### src/rtl/mips_run_sequencer_if.sv
// Program-load handshake between the host and mips_run_sequencer.
// The host is the master: it offers words with LD_VALID/LD_DATA/LD_LAST and
// the sequencer answers with LD_READY.
interface mips_run_sequencer_if;
  logic        LD_VALID;
  logic        LD_READY;
  logic [31:0] LD_DATA;
  logic        LD_LAST;

  modport master (output LD_VALID, LD_DATA, LD_LAST, input LD_READY);
  modport slave  (input LD_VALID, LD_DATA, LD_LAST, output LD_READY);
endinterface

### src/rtl/mips_run_sequencer.sv
// mips_run_sequencer: owns the single-cycle MIPS core's reset and
// instruction-write path. It streams a program into instruction memory,
// holds the core in reset for RST_CYCLES cycles, runs it until the PC
// self-loops (halt) or MAX_CYCLES elapse, then latches PC/Result/cycle count.
// Optional: define MIPS_SEQ_CHECKSUM_EN to add the LD_CSUM load checksum port.
module mips_run_sequencer #(
  parameter int unsigned ADDR_W      = 8,
  parameter int unsigned RST_CYCLES  = 4,
  parameter int unsigned CNT_W       = 16,
  parameter int unsigned MAX_CYCLES  = 65535,
  parameter int unsigned HALT_REPEAT = 2
) (
  input  logic                 CLK,
  input  logic                 RST,
  mips_run_sequencer_if.slave  ld,
  input  logic                 ACK,
  output logic                 IM_WE,
  output logic [ADDR_W-1:0]    IM_ADDR,
  output logic [31:0]          IM_WDATA,
  output logic                 CORE_RST,
  input  logic [31:0]          CORE_PC,
  input  logic [31:0]          CORE_RESULT,
  output logic                 BUSY,
  output logic                 DONE,
  output logic                 TIMEOUT,
  output logic                 ERR,
  output logic [CNT_W-1:0]     CYCLES,
  output logic [31:0]          FINAL_PC,
  output logic [31:0]          RESULT
`ifdef MIPS_SEQ_CHECKSUM_EN
  ,
  output logic [31:0]          LD_CSUM
`endif
);

  localparam int unsigned HOLD_W = $clog2(RST_CYCLES + 1);
  localparam int unsigned EQ_W   = $clog2(HALT_REPEAT + 1);

  typedef enum logic [2:0] {
    S_IDLE, S_LOAD, S_HOLD, S_RUN, S_DONE, S_ERROR
  } state_t;

  state_t            state, state_nx;
  logic [ADDR_W-1:0] wr_ptr;
  logic [HOLD_W-1:0] hold_cnt;
  logic [EQ_W-1:0]   eq_cnt;
  logic [31:0]       prev_pc;
  logic              pc_valid;
  logic [CNT_W-1:0]  cycles_inc;
  logic              load_open, accept, hold_done, pc_match, halt, budget_hit;

  assign load_open  = (state == S_IDLE) || (state == S_LOAD);
  assign accept     = ld.LD_VALID && load_open;
  assign hold_done  = (hold_cnt == HOLD_W'(RST_CYCLES - 1));
  assign pc_match   = pc_valid && (CORE_PC == prev_pc);
  assign halt       = pc_match && (eq_cnt == EQ_W'(HALT_REPEAT - 1));
  assign cycles_inc = CYCLES + CNT_W'(1);
  assign budget_hit = (cycles_inc == CNT_W'(MAX_CYCLES));

  // State register.
  always_ff @(posedge CLK or negedge RST) begin
    if (!RST) state <= S_IDLE;
    else      state <= state_nx;
  end

  // Next-state decision.
  always_comb begin
    state_nx = state;
    unique case (state)
      S_IDLE:  if (accept) state_nx = ld.LD_LAST ? S_HOLD : S_LOAD;
      S_LOAD:  if (accept) begin
                 if (ld.LD_LAST)         state_nx = S_HOLD;
                 else if (wr_ptr == '1)  state_nx = S_ERROR;
               end
      S_HOLD:  if (hold_done) state_nx = S_RUN;
      S_RUN:   if (halt || budget_hit) state_nx = S_DONE;
      S_DONE,
      S_ERROR: if (ACK) state_nx = S_IDLE;
      default: state_nx = S_IDLE;
    endcase
  end

  // State-decoded status and control outputs.
  always_comb begin
    ld.LD_READY = load_open;
    CORE_RST    = (state != S_RUN);
    BUSY        = (state == S_HOLD) || (state == S_RUN);
    DONE        = (state == S_DONE);
    ERR         = (state == S_ERROR);
  end

  // Registered instruction-memory write port, one cycle behind acceptance.
  always_ff @(posedge CLK or negedge RST) begin
    if (!RST) begin
      IM_WE    <= 1'b0;
      IM_ADDR  <= '0;
      IM_WDATA <= '0;
      wr_ptr   <= '0;
    end else begin
      IM_WE <= accept;
      if (accept) begin
        IM_WDATA <= ld.LD_DATA;
        // A word taken in IDLE restarts the program at address 0.
        IM_ADDR  <= (state == S_IDLE) ? '0 : wr_ptr;
        wr_ptr   <= (state == S_IDLE) ? ADDR_W'(1) : wr_ptr + ADDR_W'(1);
      end
    end
  end

  // Reset hold timing, run-cycle counting, halt detection and result latching.
  always_ff @(posedge CLK or negedge RST) begin
    if (!RST) begin
      hold_cnt <= '0;
      eq_cnt   <= '0;
      prev_pc  <= '0;
      pc_valid <= 1'b0;
      CYCLES   <= '0;
      TIMEOUT  <= 1'b0;
      FINAL_PC <= '0;
      RESULT   <= '0;
    end else begin
      unique case (state)
        S_IDLE, S_LOAD: begin
          hold_cnt <= '0;
          eq_cnt   <= '0;
          pc_valid <= 1'b0;
          if (state_nx == S_HOLD) CYCLES <= '0;
        end
        S_HOLD: hold_cnt <= hold_cnt + HOLD_W'(1);
        S_RUN: begin
          CYCLES   <= cycles_inc;
          prev_pc  <= CORE_PC;
          pc_valid <= 1'b1;
          eq_cnt   <= pc_match ? eq_cnt + EQ_W'(1) : '0;
          if (halt || budget_hit) begin
            FINAL_PC <= CORE_PC;
            RESULT   <= CORE_RESULT;
            TIMEOUT  <= !halt;
          end
        end
        S_DONE, S_ERROR: if (ACK) TIMEOUT <= 1'b0;
        default: ;
      endcase
    end
  end

`ifdef MIPS_SEQ_CHECKSUM_EN
  // Rotate-xor checksum over accepted words; the clear on IDLE exit is folded
  // into the first word's update so that word alone seeds the sum.
  always_ff @(posedge CLK or negedge RST) begin
    if (!RST) LD_CSUM <= '0;
    else if (accept)
      LD_CSUM <= ((state == S_IDLE) ? 32'd0 : {LD_CSUM[30:0], LD_CSUM[31]}) ^ ld.LD_DATA;
  end
`endif

endmodule

### src/flat_wrapper.sv
// flat-port wrapper written by rule: the top's interface ports become plain ports
module mips_run_sequencer_flat 
#(
  parameter int unsigned ADDR_W      = 8,
  parameter int unsigned RST_CYCLES  = 4,
  parameter int unsigned CNT_W       = 16,
  parameter int unsigned MAX_CYCLES  = 65535,
  parameter int unsigned HALT_REPEAT = 2
)
  (CLK, RST, ACK, IM_WE, IM_ADDR, IM_WDATA, CORE_RST, CORE_PC, CORE_RESULT, BUSY, DONE, TIMEOUT, ERR, CYCLES, FINAL_PC, RESULT, ld_LD_VALID, ld_LD_DATA, ld_LD_LAST, ld_LD_READY);
  mips_run_sequencer_if ld_i ();
  input  logic CLK;
  input  logic RST;
  input  logic ACK;
  output logic IM_WE;
  output logic [ADDR_W-1:0] IM_ADDR;
  output logic [31:0] IM_WDATA;
  output logic CORE_RST;
  input  logic [31:0] CORE_PC;
  input  logic [31:0] CORE_RESULT;
  output logic BUSY;
  output logic DONE;
  output logic TIMEOUT;
  output logic ERR;
  output logic [CNT_W-1:0] CYCLES;
  output logic [31:0] FINAL_PC;
  output logic [31:0] RESULT;
  input wire logic [$bits(ld_i.LD_VALID)-1:0] ld_LD_VALID;
  input wire logic [$bits(ld_i.LD_DATA)-1:0] ld_LD_DATA;
  input wire logic [$bits(ld_i.LD_LAST)-1:0] ld_LD_LAST;
  output wire logic [$bits(ld_i.LD_READY)-1:0] ld_LD_READY;
  assign ld_i.LD_VALID = ld_LD_VALID;
  assign ld_i.LD_DATA = ld_LD_DATA;
  assign ld_i.LD_LAST = ld_LD_LAST;
  assign ld_LD_READY = ld_i.LD_READY;
  mips_run_sequencer #(.ADDR_W(ADDR_W), .RST_CYCLES(RST_CYCLES), .CNT_W(CNT_W), .MAX_CYCLES(MAX_CYCLES), .HALT_REPEAT(HALT_REPEAT)) u_core (.CLK(CLK), .RST(RST), .ld(ld_i), .ACK(ACK), .IM_WE(IM_WE), .IM_ADDR(IM_ADDR), .IM_WDATA(IM_WDATA), .CORE_RST(CORE_RST), .CORE_PC(CORE_PC), .CORE_RESULT(CORE_RESULT), .BUSY(BUSY), .DONE(DONE), .TIMEOUT(TIMEOUT), .ERR(ERR), .CYCLES(CYCLES), .FINAL_PC(FINAL_PC), .RESULT(RESULT));
endmodule
### config.mk
export PLATFORM = asap7
export DESIGN_NAME = mips_run_sequencer_flat
export DESIGN_NICKNAME = d
export VERILOG_FILES = /design/src/rtl/mips_run_sequencer_if.sv /design/src/rtl/mips_run_sequencer.sv /design/src/flat_wrapper.sv
export SDC_FILE = /design/constraint.sdc
export NUM_CORES = 1
export LEC_CHECK = 0
export BUFFER_PORTS_ARGS = -buffer_cell BUFx2_ASAP7_75t_R
export CORE_MARGIN = 0.5
export CORE_UTILIZATION = 50
export CORNER = TC
export DETAILED_ROUTE_END_ITERATION = 10
export PLACE_DENSITY = 0.87
export SETUP_SLACK_MARGIN = 2.0
export SYNTH_ARGS = -nofsm -noshare
export SYNTH_HDL_FRONTEND = slang
export SYNTH_SLANG_ARGS = --single-unit
### constraint.sdc
# times in ps, capacitances in fF
create_clock -name CLK -period 440 [get_ports CLK]
set_input_delay 44 -clock CLK [delete_from_list [all_inputs] [get_ports CLK]]
set_output_delay 44 -clock CLK [all_outputs]
set_load 0.5 [all_outputs]
# Word-level counts from Yosys, hierarchy flattened
# Index checks and enable logic that the tools add are counted.
# word_totals
regBits	171
output_inout_bits	127
wordCells	68
# op_classes
n_addsub	4
eq_ne	15
n_mux	20
n_reduce_logical	16
# ops
operator	n
== test 32 bit	1
case mux 16 bit (2 select lines)	1
2-to-1 mux 3 bit	7
adder 16 x 1 -> 16 bit (second input constant)	1
== test 16 bit (second input constant)	1
2-to-1 mux 16 bit	1
2-to-1 mux 8 bit	2
case mux 3 bit (5 select lines)	1
== test 3 x 2 -> 1 bit (second input constant)	4
adder 8 x 1 -> 8 bit (second input constant)	1
== test 8 bit (second input constant)	1
== test 3 bit (second input constant)	2
case mux 3 bit (2 select lines)	1
nonzero test 2 bit	3
2-to-1 mux 2 bit	2
!= test 2 x 1 -> 1 bit (second input constant)	2
case mux 1 bit (2 select lines)	2
case mux 2 bit (2 select lines)	1
AND reduction 2 bit	2
OR reduction 2 bit	2
adder 3 x 1 -> 3 bit (second input constant)	1
== test 3 x 1 -> 1 bit (second input constant)	1
logical AND 1 bit	3
logical NOT 3 bit	1
8 further kinds	11

# Longest topological paths before layout
# Gate-level depths: netlist of run 1.
# depth
ltp_word	9
ltp_mapped	10

# Least setup slack after synthesis of run 1
# Ideal clock, no wire load.
# synth_path
kind	reg2reg
startpoint	reg u_core.CYCLES[0]
endpoint	reg u_core.RESULT[18]
setup_time_ps	18.8
arrival_time_ps	355.7
path_slack_ps	65.5
stages_incl_launch_ff	10
path_buffers	3
path_cell_list	DFFASRHQNx1 > OR4x1 > BUFx2 > OA21x2 > OR5x1 > OA33x2 > BUFx4f > BUFx3 > OAI21x1 > OA21x2
# synth_between
elab_chain_len	4
# synth_lines
item	line	source
start, declared	mips_run_sequencer.sv:27	output logic [CNT_W-1:0] CYCLES,
start signal, assigned	mips_run_sequencer.sv:131	CYCLES <= cycles_inc;
adder 16 x 1 -> 16 bit	mips_run_sequencer.sv:57	assign cycles_inc = CYCLES + CNT_W'(1);
== test 16 bit	mips_run_sequencer.sv:58	assign budget_hit = (cycles_inc == CNT_W'(MAX_CYCLES));
logical OR 1 bit	mips_run_sequencer.sv:135	if (halt || budget_hit) begin
AND reduction 2 bit (no line)	-	
end signal, assigned	mips_run_sequencer.sv:120	RESULT <= '0;
end signal, assigned	mips_run_sequencer.sv:137	RESULT <= CORE_RESULT;
end, declared	mips_run_sequencer.sv:29	output logic [31:0] RESULT
# No other way between the ends.
# A chain may end at the register's enable or synchronous reset.

# Worst setup path after layout of run 1
# layout_path
startpoint	reg u_core.state[1]
endpoint	out CORE_RST
# layout_between
elab_chain_len	1
# layout_lines
item	line	source
start, declared	mips_run_sequencer.sv:43	state_t state, state_nx;
start signal, assigned	mips_run_sequencer.sv:63	else state <= state_nx;
!= test 3 x 2 -> 1 bit	mips_run_sequencer.sv:86	CORE_RST = (state != S_RUN);
end, declared	flat_wrapper.sv:18	output logic CORE_RST;
# No other way between the ends.

==> reports/results.md, run 1 <==
| Stage | Item | Reported |
|---|---|---|
| power and ir drop | Pwr Density | 10,200 mW/mm^2 |
| outcome | Failing checks | slew limit |
| cts | Number of clock sinks seen by CTS | 171 |
| sta | Relative slew margins | -0.796 |
| grt | Pin count of the biggest net entering global routing | 172 |
| flow run | Number of max-capacitance violations reported | 0 |
| synth | Count of yosys warnings during synthesis | 1 |
| power and ir drop | Standby leakage power | 0.111 uW |
| place | Total placed instance area | 146 um^2 |
| worst hold path | Type of the most critical hold path | in2reg |
| cts | Number of buffers created by CTS | 17 |
| cts | CTS tree | done |
| drt | Average via count per standard cell | 6.55 |
| critical path | CP arrival | 376 ps |
| sta | FMAX | 2.38 GHz |
| synth | Syn Area/Cell | 0.150 um^2 |
| critical path | Worst Setup End Kind | primary output |
| finish | Net count of the finished layout | 1,457 |
| drt | Via count | 9,712 |
| outcome | Outcome | finished with violations |
| place | Worst slack at placement | 37.3 ps |
| finish | Total non-filler cell area in the finished layout | 165 um^2 |
| sta | Final clock period utilization by the worst path | 0.954 |
| floorplanning | Area of the core | 239 um^2 |
| finish | Share of layout cells above drive strength 1 | 0.426 |
| grt | Vias in the first global route | 9,171 |
| sta | Clock skew after layout | 7.24 ps |
| sta | Final worst-path setup slack | 20.3 ps |
| floorplanning | Area enclosed by the die boundary | 276 um^2 |
| critical path | Worst setup path category | reg2out |
| sta | Total Negative Setup Slacks | 0 ps |
| floorplanning | Number of I/O pins | 228 |
| synth | FF+latch count, synth | 171 |
| floorplanning | Die width | 16.6 um |
| place | Detailed placer's ending HPWL | 1800 um |
| grt | Remaining global-route overflow | 0 |
| grt | First-pass GRT wire length | 4370 um |
| synth | Summed instance area of the synthesized netlist | 122 um^2 |
| finish | # diodes | 0 |
| drt | Number of routed nets with antenna violations | 0 |
| floorplanning | Vertical die dimension | 16.6 um |
| drt | Post-detailed-routing wire length | 2740 um |
| drt | Detailed Routing Iterations Pass 1 | 4 |
| sta | Unrepaired setup endpoints after global routing | no |
| drt | Routed wirelength normalized by instance count | 1.85 um |
| sta | Slew Viols, Final | 115 |
| cts | H-tree levels | 4 |
| place | RePlAce Congestion | 0.583 |
| power and ir drop | VDD IR-drop max | 0.00397 V |
| floorplanning | Effective utilization at floorplan | 0.510 |
| synth | Yosys cell types | 34 |
| cts | Worst skew pair latency | 87 ps |
| floorplanning | Row count | 57 |
| synth | Share of synthesized registers carrying an async set or reset | 1.00 |
| cts | Post-CTS setup buffer count | 0 |
| synth | Post-synthesis sequential area ratio | 0.531 |
| sta | Time the worst path needs with I/O delays and setup | 420 ps |
| grt | Total routing resource utilization after global routing | 0.120 |
| cts | Reg clk slew, reported paths | 19 ps |
| sta | Transition time of the tightest slew-check pin | 575 ps |
| synth | Syn Inst Count | 811 |
| finish | Synth-to-layout area growth | 35.0% |
| sta | Final setup violation count | 0 |
| cts | Root Buffer Master | BUFx4_ASAP7_75t_R |
| drt | Drt initial violations | 378 |
| finish | Filler cell count | 1,028 |
| sta | Final Hold Fails | 0 |
| power and ir drop | Overall power consumption | 1670 uW |
| synth | Synth Flop Type | DFFASRHQNx1_ASAP7_75t_R |
| critical path | Startpoint type of the worst setup path | flip-flop |
| cts | Maximum clock path buffer count | 2 |
| sta | Worst slack on hold paths | 4.33 ps |
| drt | Number of remaining DRC errors | 0 |
| place | Count of input and output buffers | 227 |
| critical path | Critical path fanouts, max | 38 |
| critical path | CP required | 396 ps |
==> report_power, final <==
| part | total, uW | internal, uW | switching (uW) | leakage, uW |
|---|---|---|---|---|
| Combinational | 636 | 302 | 334 | 0.0749 |
| Sequential | 635 | 547 | 87.5 | 0.0289 |
| Clock | 403 | 193 | 209 | 0.00765 |
| Total | 1670 | 1040 | 631 | 0.111 |
==> cells by family after synthesis <==
logic type             synth area share
AO/OA/AOI/OAI                     0.237
flip-flops                        0.531
AND/OR/NAND/NOR                   0.126
buffers and inverters            0.0873
XOR/XNOR                         0.0184
other                          0.000358
==> cell usage after synthesis (all sizes together), types with 2 or more instances <==
cell	number	area [um^2]
AND2	42	3.67
AND3	14	1.22
AND4	2	0.204
AO21	83	7.26
AO22	5	0.656
AO221	6	0.875
AO32	2	0.233
BUF	46	4.53
DFFASRHQN	171	64.8
INV	140	6.12
NAND2	13	1.14
NOR2	40	3.50
NOR3	2	0.321
OA21	76	7.76
OA211	3	0.350
OA31	2	0.437
OAI21	85	9.91
OAI22	8	1.17
OR2	10	0.875
OR3	19	1.66
OR4	15	1.53
OR5	9	1.05
XNOR2	12	1.92
XOR2	2	0.321
==> layout by cell type, fill, tap and decap left out, drive strengths merged <==
cell	synthesis	layout
NOR2	40	40
AOI21	1	1
AO21	83	83
XOR2	2	2
NAND2	13	13
OAI22	8	8
INV	140	148
AO22	5	5
NOR3	2	2
OA21	76	76
DFFASRHQN	171	171
OR4	15	15
CKINVDC	0	6
OR5	9	9
OR2	10	10
OR3	19	19
NAND3	1	1
XNOR2	12	12
AND2	42	42
OA33	1	1
BUF	46	420
TIEHI	1	171
AO221	6	6
OA211	3	3
AO32	2	2
AND4	2	2
AND3	14	14
OA31	2	2
OAI21	85	85
==> worst max-delay path, cell delays in order, from the launching register on <==
cell	delay, ps
DFFASRHQNx1_ASAP7_75t_R	81
INVx1_ASAP7_75t_R	33
AND3x1_ASAP7_75t_R	41
INVx4_ASAP7_75t_R	15
BUFx4_ASAP7_75t_R	62
BUFx2_ASAP7_75t_R	43
==> per-stage QoR <==
step	utilization	instances
after floorplan	-	981
after global placement	0.612	1289
after detailed placement	0.612	1289
after CTS	0.682	1461
after global routing	0.688	1483
final	0.688	1483
==> state kept, by name, indices dropped and copies added, names as in the netlist <==
signal and cells:
u_core.CYCLES 16, u_core.wr_ptr 8, u_core.RESULT 32, u_core.TIMEOUT 1, u_core.IM_WDATA 32, u_core.hold_cnt 3
u_core.IM_WE 1, u_core.IM_ADDR 8, u_core.prev_pc 32, u_core.state 3, u_core.FINAL_PC 32, u_core.eq_cnt 2
u_core.pc_valid 1
==> worst paths after layout <==
check / startpoint / to / slack, ps / cells after the start
worst max-delay path: u_core.state[1] / CORE_RST / 20 / 5
worst min-delay path: CORE_PC[8] / u_core.prev_pc[8] / 4 / 3
worst max register to register: u_core.CYCLES[3] / u_core.FINAL_PC[26] / 21 / 7
worst min register to register: u_core.IM_ADDR[4] / u_core.IM_ADDR[4] / 56 / 1
max in group asynchronous: RST / u_core.state[0] / 241 / 4
min in group asynchronous: RST / u_core.IM_WDATA[10] / 14 / 4
==> repair_timing <==
action | in CTS | in global routing
resized for setup | 0 | 1
endpoints found under the setup margin | 0 | 1
hold buffers | 140 | 22
hold endpoints to repair | 133 | 33
==> routing by layer <==
metal  GRT usage  up-vias  wire [um]
M7             0        -          0
M3         0.257      787       1450
M5        0.0288        0         93
M4        0.0314      165        310
M6             0        0          0
M1             -     3582          -
M2         0.270     5178        893
==> layout make-up <==
| cell class | count | area [um^2] | share of cell area |
|---|---|---|---|
| Tie cell | 171 | 7.48 | 0.0454 |
| Multi-Input combinational cell | 453 | 46.5 | 0.282 |
| Tap cell | 114 | 3.32 | 0.0202 |
| Clock inverter | 14 | 2.93 | 0.0178 |
| Inverter | 140 | 6.17 | 0.0374 |
| Sequential cell | 171 | 64.8 | 0.393 |
| Clock buffer | 18 | 3.57 | 0.0217 |
| Timing Repair Buffer | 402 | 30.0 | 0.182 |
Note: power is estimated with default switching activity, not from simulation.
==> inputs of run 2 (changes only) <==
--- a/config.mk
+++ b/config.mk
@@ -5,12 +5,14 @@
 export SDC_FILE = /design/constraint.sdc
 export NUM_CORES = 1
 export LEC_CHECK = 0
+export ABC_AREA = 1
 export BUFFER_PORTS_ARGS = -buffer_cell BUFx2_ASAP7_75t_R
 export CORE_MARGIN = 0.5
 export CORE_UTILIZATION = 50
 export CORNER = TC
+export CTS_BUF_LIST = BUFx4_ASAP7_75t_R
 export DETAILED_ROUTE_END_ITERATION = 10
-export PLACE_DENSITY = 0.87
+export PLACE_DENSITY = 0.86
 export SETUP_SLACK_MARGIN = 2.0
 export SYNTH_ARGS = -nofsm -noshare
 export SYNTH_HDL_FRONTEND = slang
==> run 2 against run 1 <==
  * Critical path type is now reg2reg
  * Hold slack got worse by 16 ps
  * Sequential share of layout area fell by 3.9 points
  * Largest cell class unchanged
  * Core utilization fell by 3.8 points
  * Global-route usage rose by 0.17 points
  * The flow finishes with violations (hold timing, slew limit, setup timing)
==> reports/results.md, run 2 <==
| Stage | Item | Reported | Change |
|---|---|---|---|
| synth | FF+latch count, synth | 171 | unchanged |
| cts | Maximum clock path buffer count | 2 | unchanged |
| outcome | Outcome | finished with violations |  |
| cts | Worst skew pair latency | 80 ps | -7 ps |
| place | RePlAce Congestion | 0.561 | -3.8% |
| synth | Count of yosys warnings during synthesis | 1 | unchanged |
| finish | # diodes | 0 | unchanged |
| cts | Root Buffer Master | BUFx4_ASAP7_75t_R |  |
| critical path | Reg2Reg Depth | 5 | -2 |
| cts | CTS tree | done |  |
| flow run | Number of max-capacitance violations reported | 0 | unchanged |
| worst hold path | Type of the most critical hold path | in2async |  |
| critical path | Critical path fanouts, max | 120 | +220% |
| outcome | Failing checks | hold timing, slew limit, setup timing |  |
| floorplanning | Area enclosed by the die boundary | 319 um^2 | +15% |
| drt | Number of remaining DRC errors | 0 | unchanged |
| floorplanning | Effective utilization at floorplan | 0.505 | -0.00483 |
| finish | Share of layout cells above drive strength 1 | 0.316 | -0.110 |
| drt | Number of routed nets with antenna violations | 0 | unchanged |
| synth | Top cell type's share of synthesized area | 0.457 | -0.0746 |
| sta | Relative slew margins | -0.176 | +0.620 |
| critical path | Startpoint type of the worst setup path | flip-flop |  |
| sta | Slew Viols, Final | 73 | -37% |
| sta | Worst slack on hold paths | -11.8 ps | -16.1 ps |
| place | Count of input and output buffers | 227 | unchanged |
| floorplanning | Area of the core | 281 um^2 | +17% |
| drt | Drt initial violations | 309 | -18% |
| critical path | Worst reg2reg path startpoint | u_core.state[1] |  |
| synth | Summed instance area of the synthesized netlist | 142 um^2 | +16% |
| finish | Synth-to-layout area growth | 28.7% |  |
| floorplanning | Vertical die dimension | 17.9 um | +7.4% |
| grt | Pin count of the biggest net entering global routing | 121 | -30% |
| synth | Most frequent cells after synthesis | NOR2x1_ASAP7_75t_R (249), DFFASRHQNx1_ASAP7_75t_R (171), INVx1_ASAP7_75t_R (168), AO21x1_ASAP7_75t_R (83) |  |
| finish | Leading cell type in the layout, fill and taps excluded | BUFx2_ASAP7_75t_R |  |
| finish | Total non-filler cell area in the finished layout | 183 um^2 | +11% |
| cts | Reg clk slew, reported paths | 30 ps | +11 ps |
| grt | First-pass GRT wire length | 5060 um | +16% |
| sta | FMAX | 2.25 GHz | -5.6% |
| place | Worst slack at placement | 33.7 ps | -3.60 ps |
| sta | Final clock period utilization by the worst path | 1.01 | +0.0564 |
| power and ir drop | Pwr Density | 8750 mW/mm^2 | -14% |
| floorplanning | Die width | 17.9 um | +7.4% |
| place | Total placed instance area | 167 um^2 | +14% |
| grt | Remaining global-route overflow | 0 | unchanged |
| drt | Post-detailed-routing wire length | 3170 um | +16% |
| floorplanning | Number of I/O pins | 228 | unchanged |
| cts | H-tree levels | 4 | unchanged |
| critical path | CP startpoint | u_core.state[1] |  |
| finish | Net count of the finished layout | 1,693 | +16% |
| synth | Post-synthesis sequential area ratio | 0.457 | -0.0746 |
| grt | Vias in the first global route | 10,500 | +15% |
| critical path | Worst Setup End Kind | flip-flop |  |
| sta | Final Hold Fails | 5 | +5 |
| power and ir drop | VDD IR-drop max | 0.00507 V | +28% |
| power and ir drop | Standby leakage power | 0.128 uW | +15% |
| critical path | CP arrival | 504 ps | +129 ps |
| sta | Transition time of the tightest slew-check pin | 376 ps | -198 ps |
| synth | Syn Area/Cell | 0.137 um^2 | -9.3% |
| critical path | CP required | 500 ps | +104 ps |
| synth | Most frequent cell after synthesis | NOR2x1_ASAP7_75t_R |  |
| sta | Time the worst path needs with I/O delays and setup | 444 ps | +24.8 ps |
| cts | Number of buffers created by CTS | 17 | unchanged |
| synth | Area leader, netlist | DFFASRHQNx1_ASAP7_75t_R |  |
| critical path | Worst setup path category | reg2reg |  |
| place | Detailed placer's ending HPWL | 2140 um | +19% |
| drt | Detailed Routing Iterations Pass 1 | 4 | unchanged |
| synth | Top cells by area, synth | DFFASRHQNx1_ASAP7_75t_R (46%), NOR2x1_ASAP7_75t_R (15%), AOI21x1_ASAP7_75t_R (5.7%) |  |
| sta | Clock skew after layout | 6.94 ps | -0.299 ps |
| synth | Share of synthesized registers carrying an async set or reset | 1.00 | unchanged |
| floorplanning | Row count | 62 | +8.8% |
| sta | Final setup violation count | 4 | +4 |
| drt | Routed wirelength normalized by instance count | 1.83 um | -0.85% |
| drt | Via count | 11,200 | +15% |
| finish | Leading cell types in the layout, fill and taps excluded | BUFx2_ASAP7_75t_R (392), NOR2x1_ASAP7_75t_R (249), DFFASRHQNx1_ASAP7_75t_R (171), TIEHIx1_ASAP7_75t_R (171), INVx1_ASAP7_75t_R (168) |  |
| synth | Synth Flop Type | DFFASRHQNx1_ASAP7_75t_R |  |
| grt | Total routing resource utilization after global routing | 0.122 | +0.00167 |
| sta | Final worst-path setup slack | -4.47 ps | -24.8 ps |
| synth | Yosys cell types | 33 | -2.9% |
| synth | Syn Inst Count | 1,040 | +28% |
| sta | Unrepaired setup endpoints after global routing | no |  |
| cts | Number of clock sinks seen by CTS | 171 | unchanged |
| finish | Utilization after layout | 0.650 | -0.0383 |
| drt | Average via count per standard cell | 6.46 | -1.3% |
run 2: cell types whose count changed after synthesis, sizes merged, moves of 11 or more:
cell / before / now
OA21: 76 / 9
AND3: 14 / 34
AND2: 42 / 12
OAI21: 85 / 27
OR4: 15 / 3
XOR2: 2 / 16
NAND3: 1 / 13
NAND2: 13 / 72
AOI21: 1 / 69
AO32: 2 / 13
NOR2: 40 / 262
INV: 140 / 170
run 2: worst paths after layout:
check                               endpoint  slack, ps
max                        u_core.RESULT[13]         -4
min                        u_core.IM_ADDR[2]        -12
max reg2reg                u_core.RESULT[13]         -4
min reg2reg                u_core.IM_ADDR[2]         56
max in group asynchronous  u_core.RESULT[26]        237
min in group CLK             u_core.state[1]          5
run 2: metrics by stage:
stage / power (uW) / TNS [ps] / std cells
floorplan: 1150 / 0 / 1210
global placement: 1280 / 0 / 1531
detailed placement: 1300 / 0 / 1531
CTS: 1590 / 0 / 1722
global route: 1650 / 0 / 1729
finish: 1600 / -13.8 / 1729
run 2: metal layers:
layer | global-route usage | wire, um | vias up
M1 | - | - | 4171
M2 | 0.275 | 1050 | 5983
M3 | 0.262 | 1670 | 866
M4 | 0.0286 | 343 | 153
M5 | 0.0298 | 105 | 0
M6 | 0 | 0 | 0
M7 | 0 | 0 | -
run 2: repair_timing:
item | CTS | global route
setup buffers | 0 | 0
hold buffers | 159 | 7
endpoints found under the hold margin | 166 | 10
gates resized for setup | 0 | 0
run 2: final cells by class:
class	count	area [um^2]
fillers	1362	98.4
repair buffers	410	30.7
clock buffers	18	1.84
clock inverters	14	2.01
tie cells	171	7.48
multi-input cells	651	64.8
inverters	170	7.46
flip-flops and latches	171	64.8
well taps	124	3.62
run 2: worst max-delay path, stage by stage, from the launching register on:
cell                     delay [ps]
DFFASRHQNx1_ASAP7_75t_R          90
INVx1_ASAP7_75t_R                32
AND3x1_ASAP7_75t_R               63
BUFx10_ASAP7_75t_R               51
AOI21x1_ASAP7_75t_R              52
NOR2x2_ASAP7_75t_R               18
run 2: cells by family after synthesis:
group	share of synthesized area
compound gates	0.158
xor+xnor	0.0203
buf+inv	0.0865
flops	0.457
other cells	0.000308
simple gates	0.278
run 2: power by group:
group	internal, uW	leakage [uW]	total [uW]	switching, uW
sequential	496	0.0264	613	116
combinational	322	0.0981	713	391
clock	92.0	0.00384	273	181
==> inputs of run 3 (changes only) <==
--- a/config.mk
+++ b/config.mk
@@ -6,13 +6,14 @@
 export NUM_CORES = 1
 export LEC_CHECK = 0
 export ABC_AREA = 1
-export BUFFER_PORTS_ARGS = -buffer_cell BUFx2_ASAP7_75t_R
+export CAP_MARGIN = 20
 export CORE_MARGIN = 0.5
-export CORE_UTILIZATION = 50
+export CORE_UTILIZATION = 29
 export CORNER = TC
 export CTS_BUF_LIST = BUFx4_ASAP7_75t_R
 export DETAILED_ROUTE_END_ITERATION = 10
-export PLACE_DENSITY = 0.86
+export DONT_BUFFER_PORTS = 1
+export PLACE_DENSITY = 0.56
 export SETUP_SLACK_MARGIN = 2.0
 export SYNTH_ARGS = -nofsm -noshare
 export SYNTH_HDL_FRONTEND = slang
==> run 3 against run 2 <==
  * The run now ends clean
  * Core utilization shrank 26 points
  * Cell count grew 4.7%
  * Die area grew 68%
  * First-iteration DRC count shrank 24%
  * Hold slack gained 23 ps
  * Clock power is essentially flat
  * Largest cell class is now multi-input gates
==> reports/results.md, run 3 (same netlist as run 2, synthesis figures left out) <==
| Stage | Item | Reported | Change |
|---|---|---|---|
| outcome | Outcome | completed |  |
| sta | Worst slack on hold paths | 10.8 ps | +22.6 ps |
| finish | Leading cell types in the layout, fill and taps excluded | BUFx2_ASAP7_75t_R (420), NOR2x1_ASAP7_75t_R (232), DFFASRHQNx1_ASAP7_75t_R (171), TIEHIx1_ASAP7_75t_R (171), INVx1_ASAP7_75t_R (167) |  |
| sta | Clock skew after layout | 6.71 ps | -0.227 ps |
| grt | Pin count of the biggest net entering global routing | 164 | +36% |
| place | RePlAce Congestion | 0.539 | -4.0% |
| finish | Total non-filler cell area in the finished layout | 190 um^2 | +3.8% |
| grt | Remaining global-route overflow | 0 | unchanged |
| sta | Relative slew margins | 0.332 | +0.508 |
| cts | Number of clock sinks seen by CTS | 171 | unchanged |
| cts | Worst skew pair latency | 86 ps | +6 ps |
| cts | Root Buffer Master | BUFx4_ASAP7_75t_R |  |
| drt | Detailed Routing Iterations Pass 1 | 3 | -1 |
| floorplanning | Effective utilization at floorplan | 0.295 | -0.210 |
| finish | Net count of the finished layout | 1,737 | +2.6% |
| drt | Number of remaining DRC errors | 0 | unchanged |
| sta | Time the worst path needs with I/O delays and setup | 427 ps | -17.5 ps |
| power and ir drop | Overall power consumption | 1610 uW | +0.42% |
| drt | Average via count per standard cell | 6.12 | -5.3% |
| place | Count of input and output buffers | 0 | -100% |
| drt | Routed wire length on M3 | 1810 um | +8.3% |
| power and ir drop | Standby leakage power | 0.140 uW | +9.3% |
| critical path | Critical path fanouts, max | 20 | -83% |
| worst hold path | Type of the most critical hold path | in2reg |  |
| power and ir drop | Switching power | 689 uW | about the same |
| sta | Total Negative Setup Slacks | 0 ps | +13.8 ps |
| cts | H-tree levels | 4 | unchanged |
| critical path | CP required | 507 ps | +7 ps |
| power and ir drop | Internal power | 916 uW | +0.67% |
| finish | Leading cell type in the layout, fill and taps excluded | BUFx2_ASAP7_75t_R |  |
| finish | # diodes | 0 | unchanged |
| cts | Reg clk slew, reported paths | 30 ps | about the same |
| sta | Transition time of the tightest slew-check pin | 214 ps | -162 ps |
| cts | CTS tree | done |  |
| floorplanning | Vertical die dimension | 23.1 um | +30% |
| power and ir drop | Switching power as a share of total power | 0.429 | -0.00145 |
| sta | FMAX | 2.34 GHz | +4.1% |
| sta | Unrepaired setup endpoints after global routing | yes |  |
| finish | Utilization after layout | 0.394 | -0.256 |
| power and ir drop | Pwr Density | 8460 mW/mm^2 | -3.3% |
| critical path | CP arrival | 494 ps | -11 ps |
| floorplanning | Die width | 23.1 um | +30% |
| grt | Vias in the first global route | 9,649 | -8.3% |
| finish | Synth-to-layout area growth | 33.6% |  |
| grt | First-pass GRT wire length | 5180 um | +2.3% |
| place | Total placed instance area | 151 um^2 | -9.3% |
| grt | Total routing resource utilization after global routing | 0.0788 | -0.0430 |
| critical path | Startpoint type of the worst setup path | flip-flop |  |
| drt | Number of routed nets with antenna violations | 0 | unchanged |
| sta | Final Hold Fails | 0 | -5 |
| drt | Via count | 11,100 | -0.79% |
| floorplanning | Number of I/O pins | 228 | unchanged |
| drt | M4 wire length | 350 um | +2.0% |
| finish | Share of layout cells above drive strength 1 | 0.349 | +0.0328 |
| sta | Final clock period utilization by the worst path | 0.970 | -0.0398 |
| cts | Maximum clock path buffer count | 2 | unchanged |
| power and ir drop | Reg power frac | 0.382 | about the same |
| power and ir drop | Share of power burned in the clock network | 0.170 | about the same |
| critical path | Worst Setup End Kind | flip-flop |  |
| floorplanning | Row count | 81 | +31% |
| floorplanning | Area of the core | 482 um^2 | +71% |
| power and ir drop | Combinational power share | 0.448 | +0.002 |
| sta | Slew Viols, Final | 0 | -100% |
| drt | Routed wirelength normalized by instance count | 2.01 um | +9.5% |
| flow run | Number of max-capacitance violations reported | 0 | unchanged |
| drt | Post-detailed-routing wire length | 3640 um | +15% |
| place | Detailed placer's ending HPWL | 2230 um | +4.0% |
| sta | Final setup violation count | 0 | -4 |
| drt | Drt initial violations | 234 | -24% |
| cts | Number of buffers created by CTS | 17 | unchanged |
| floorplanning | Area enclosed by the die boundary | 535 um^2 | +68% |
| drt | M2 layer wirelength in the final routing | 1350 um | +28% |
| power and ir drop | VDD IR-drop max | 0.00456 V | -10% |
| critical path | Worst setup path category | reg2reg |  |
-- run 3: cell types whose count changed in the layout (fill, tap and decap cells not counted), sizes merged --
cell,before,now
BUF,428,473
CKINVDC,3,2
-- run 3: worst paths after layout --
| kind | start | to | slack, ps | depth (start not counted) |
|---|---|---|---|---|
| setup / recovery | u_core.CYCLES[3] | u_core.FINAL_PC[12] | 13 | 16 |
| hold / removal | CORE_PC[23] | u_core.prev_pc[23] | 11 | 4 |
| setup reg to reg | u_core.CYCLES[3] | u_core.FINAL_PC[12] | 13 | 16 |
| hold reg to reg | u_core.IM_ADDR[2] | u_core.IM_ADDR[2] | 55 | 1 |
| max in group asynchronous | RST | u_core.FINAL_PC[0] | 314 | 6 |
| min in group asynchronous | RST | u_core.IM_WDATA[2] | 17 | 5 |
-- run 3: what timing repair did --
item | in CTS | in global routing
hold buffers | 275 | 146
setup buffers | 0 | 16
endpoints found under the hold margin | 306 | 102
endpoints found under the setup margin | 0 | 54
-- run 3: area by class of cell --
class / instances / area (um^2)
clock inverters: 13 / 1.57
fillers: 2263 / 292
repair buffers: 454 / 35.5
inverters: 170 / 7.48
clock buffers: 19 / 1.94
well taps: 162 / 4.72
flip-flops and latches: 171 / 64.8
multi-input cells: 651 / 66.2
tie cells: 171 / 7.48
-- run 3: through the flow --
stage | worst slack (ps) | cells
floorplan | 72.0 | 1210
global placement | 43.3 | 1340
detailed placement | 38.7 | 1340
CTS | 5.69 | 1647
global route | -1.25 | 1811
finish | 13.1 | 1811
-- run 3: worst max-delay path: stages, from the launching register on --
cell and delay (ps):
DFFASRHQNx1_ASAP7_75t_R 85, NOR2x2_ASAP7_75t_R 27, NAND2x2_ASAP7_75t_R 15, NOR2x2_ASAP7_75t_R 21, BUFx3_ASAP7_75t_R 23, NAND3x1_ASAP7_75t_R 11
NAND2x1_ASAP7_75t_R 15, NOR2x1_ASAP7_75t_R 18, NAND3x1_ASAP7_75t_R 19, NOR2x1_ASAP7_75t_R 18, OAI21x1_ASAP7_75t_R 27, BUFx3_ASAP7_75t_R 27
BUFx12f_ASAP7_75t_R 21, NOR2x2_ASAP7_75t_R 17, BUFx2_ASAP7_75t_R 22, NOR2x1_ASAP7_75t_R 9, BUFx2_ASAP7_75t_R 19
-- run 3: power by group through the flow --
stage,registers [uW],logic (uW),clock network (uW)
5_1_grt,621,760,294
4_1_cts,611,670,281
6_report,613,720,273
2_1_floorplan,607,546,0
3_5_place_dp,622,593,0
3_3_place_gp,621,590,0
-- run 3: metal layers --
| layer | part of all wire | vias up | global-route usage |
|---|---|---|---|
| M5 | 0.035 | 0 | 0.0222 |
| M1 | - | 4258 | - |
| M4 | 0.096 | 144 | 0.0330 |
| M2 | 0.37 | 6045 | 0.175 |
| M3 | 0.50 | 638 | 0.157 |
| M7 | 0 | - | 0 |
| M6 | 0 | 0 | 0 |
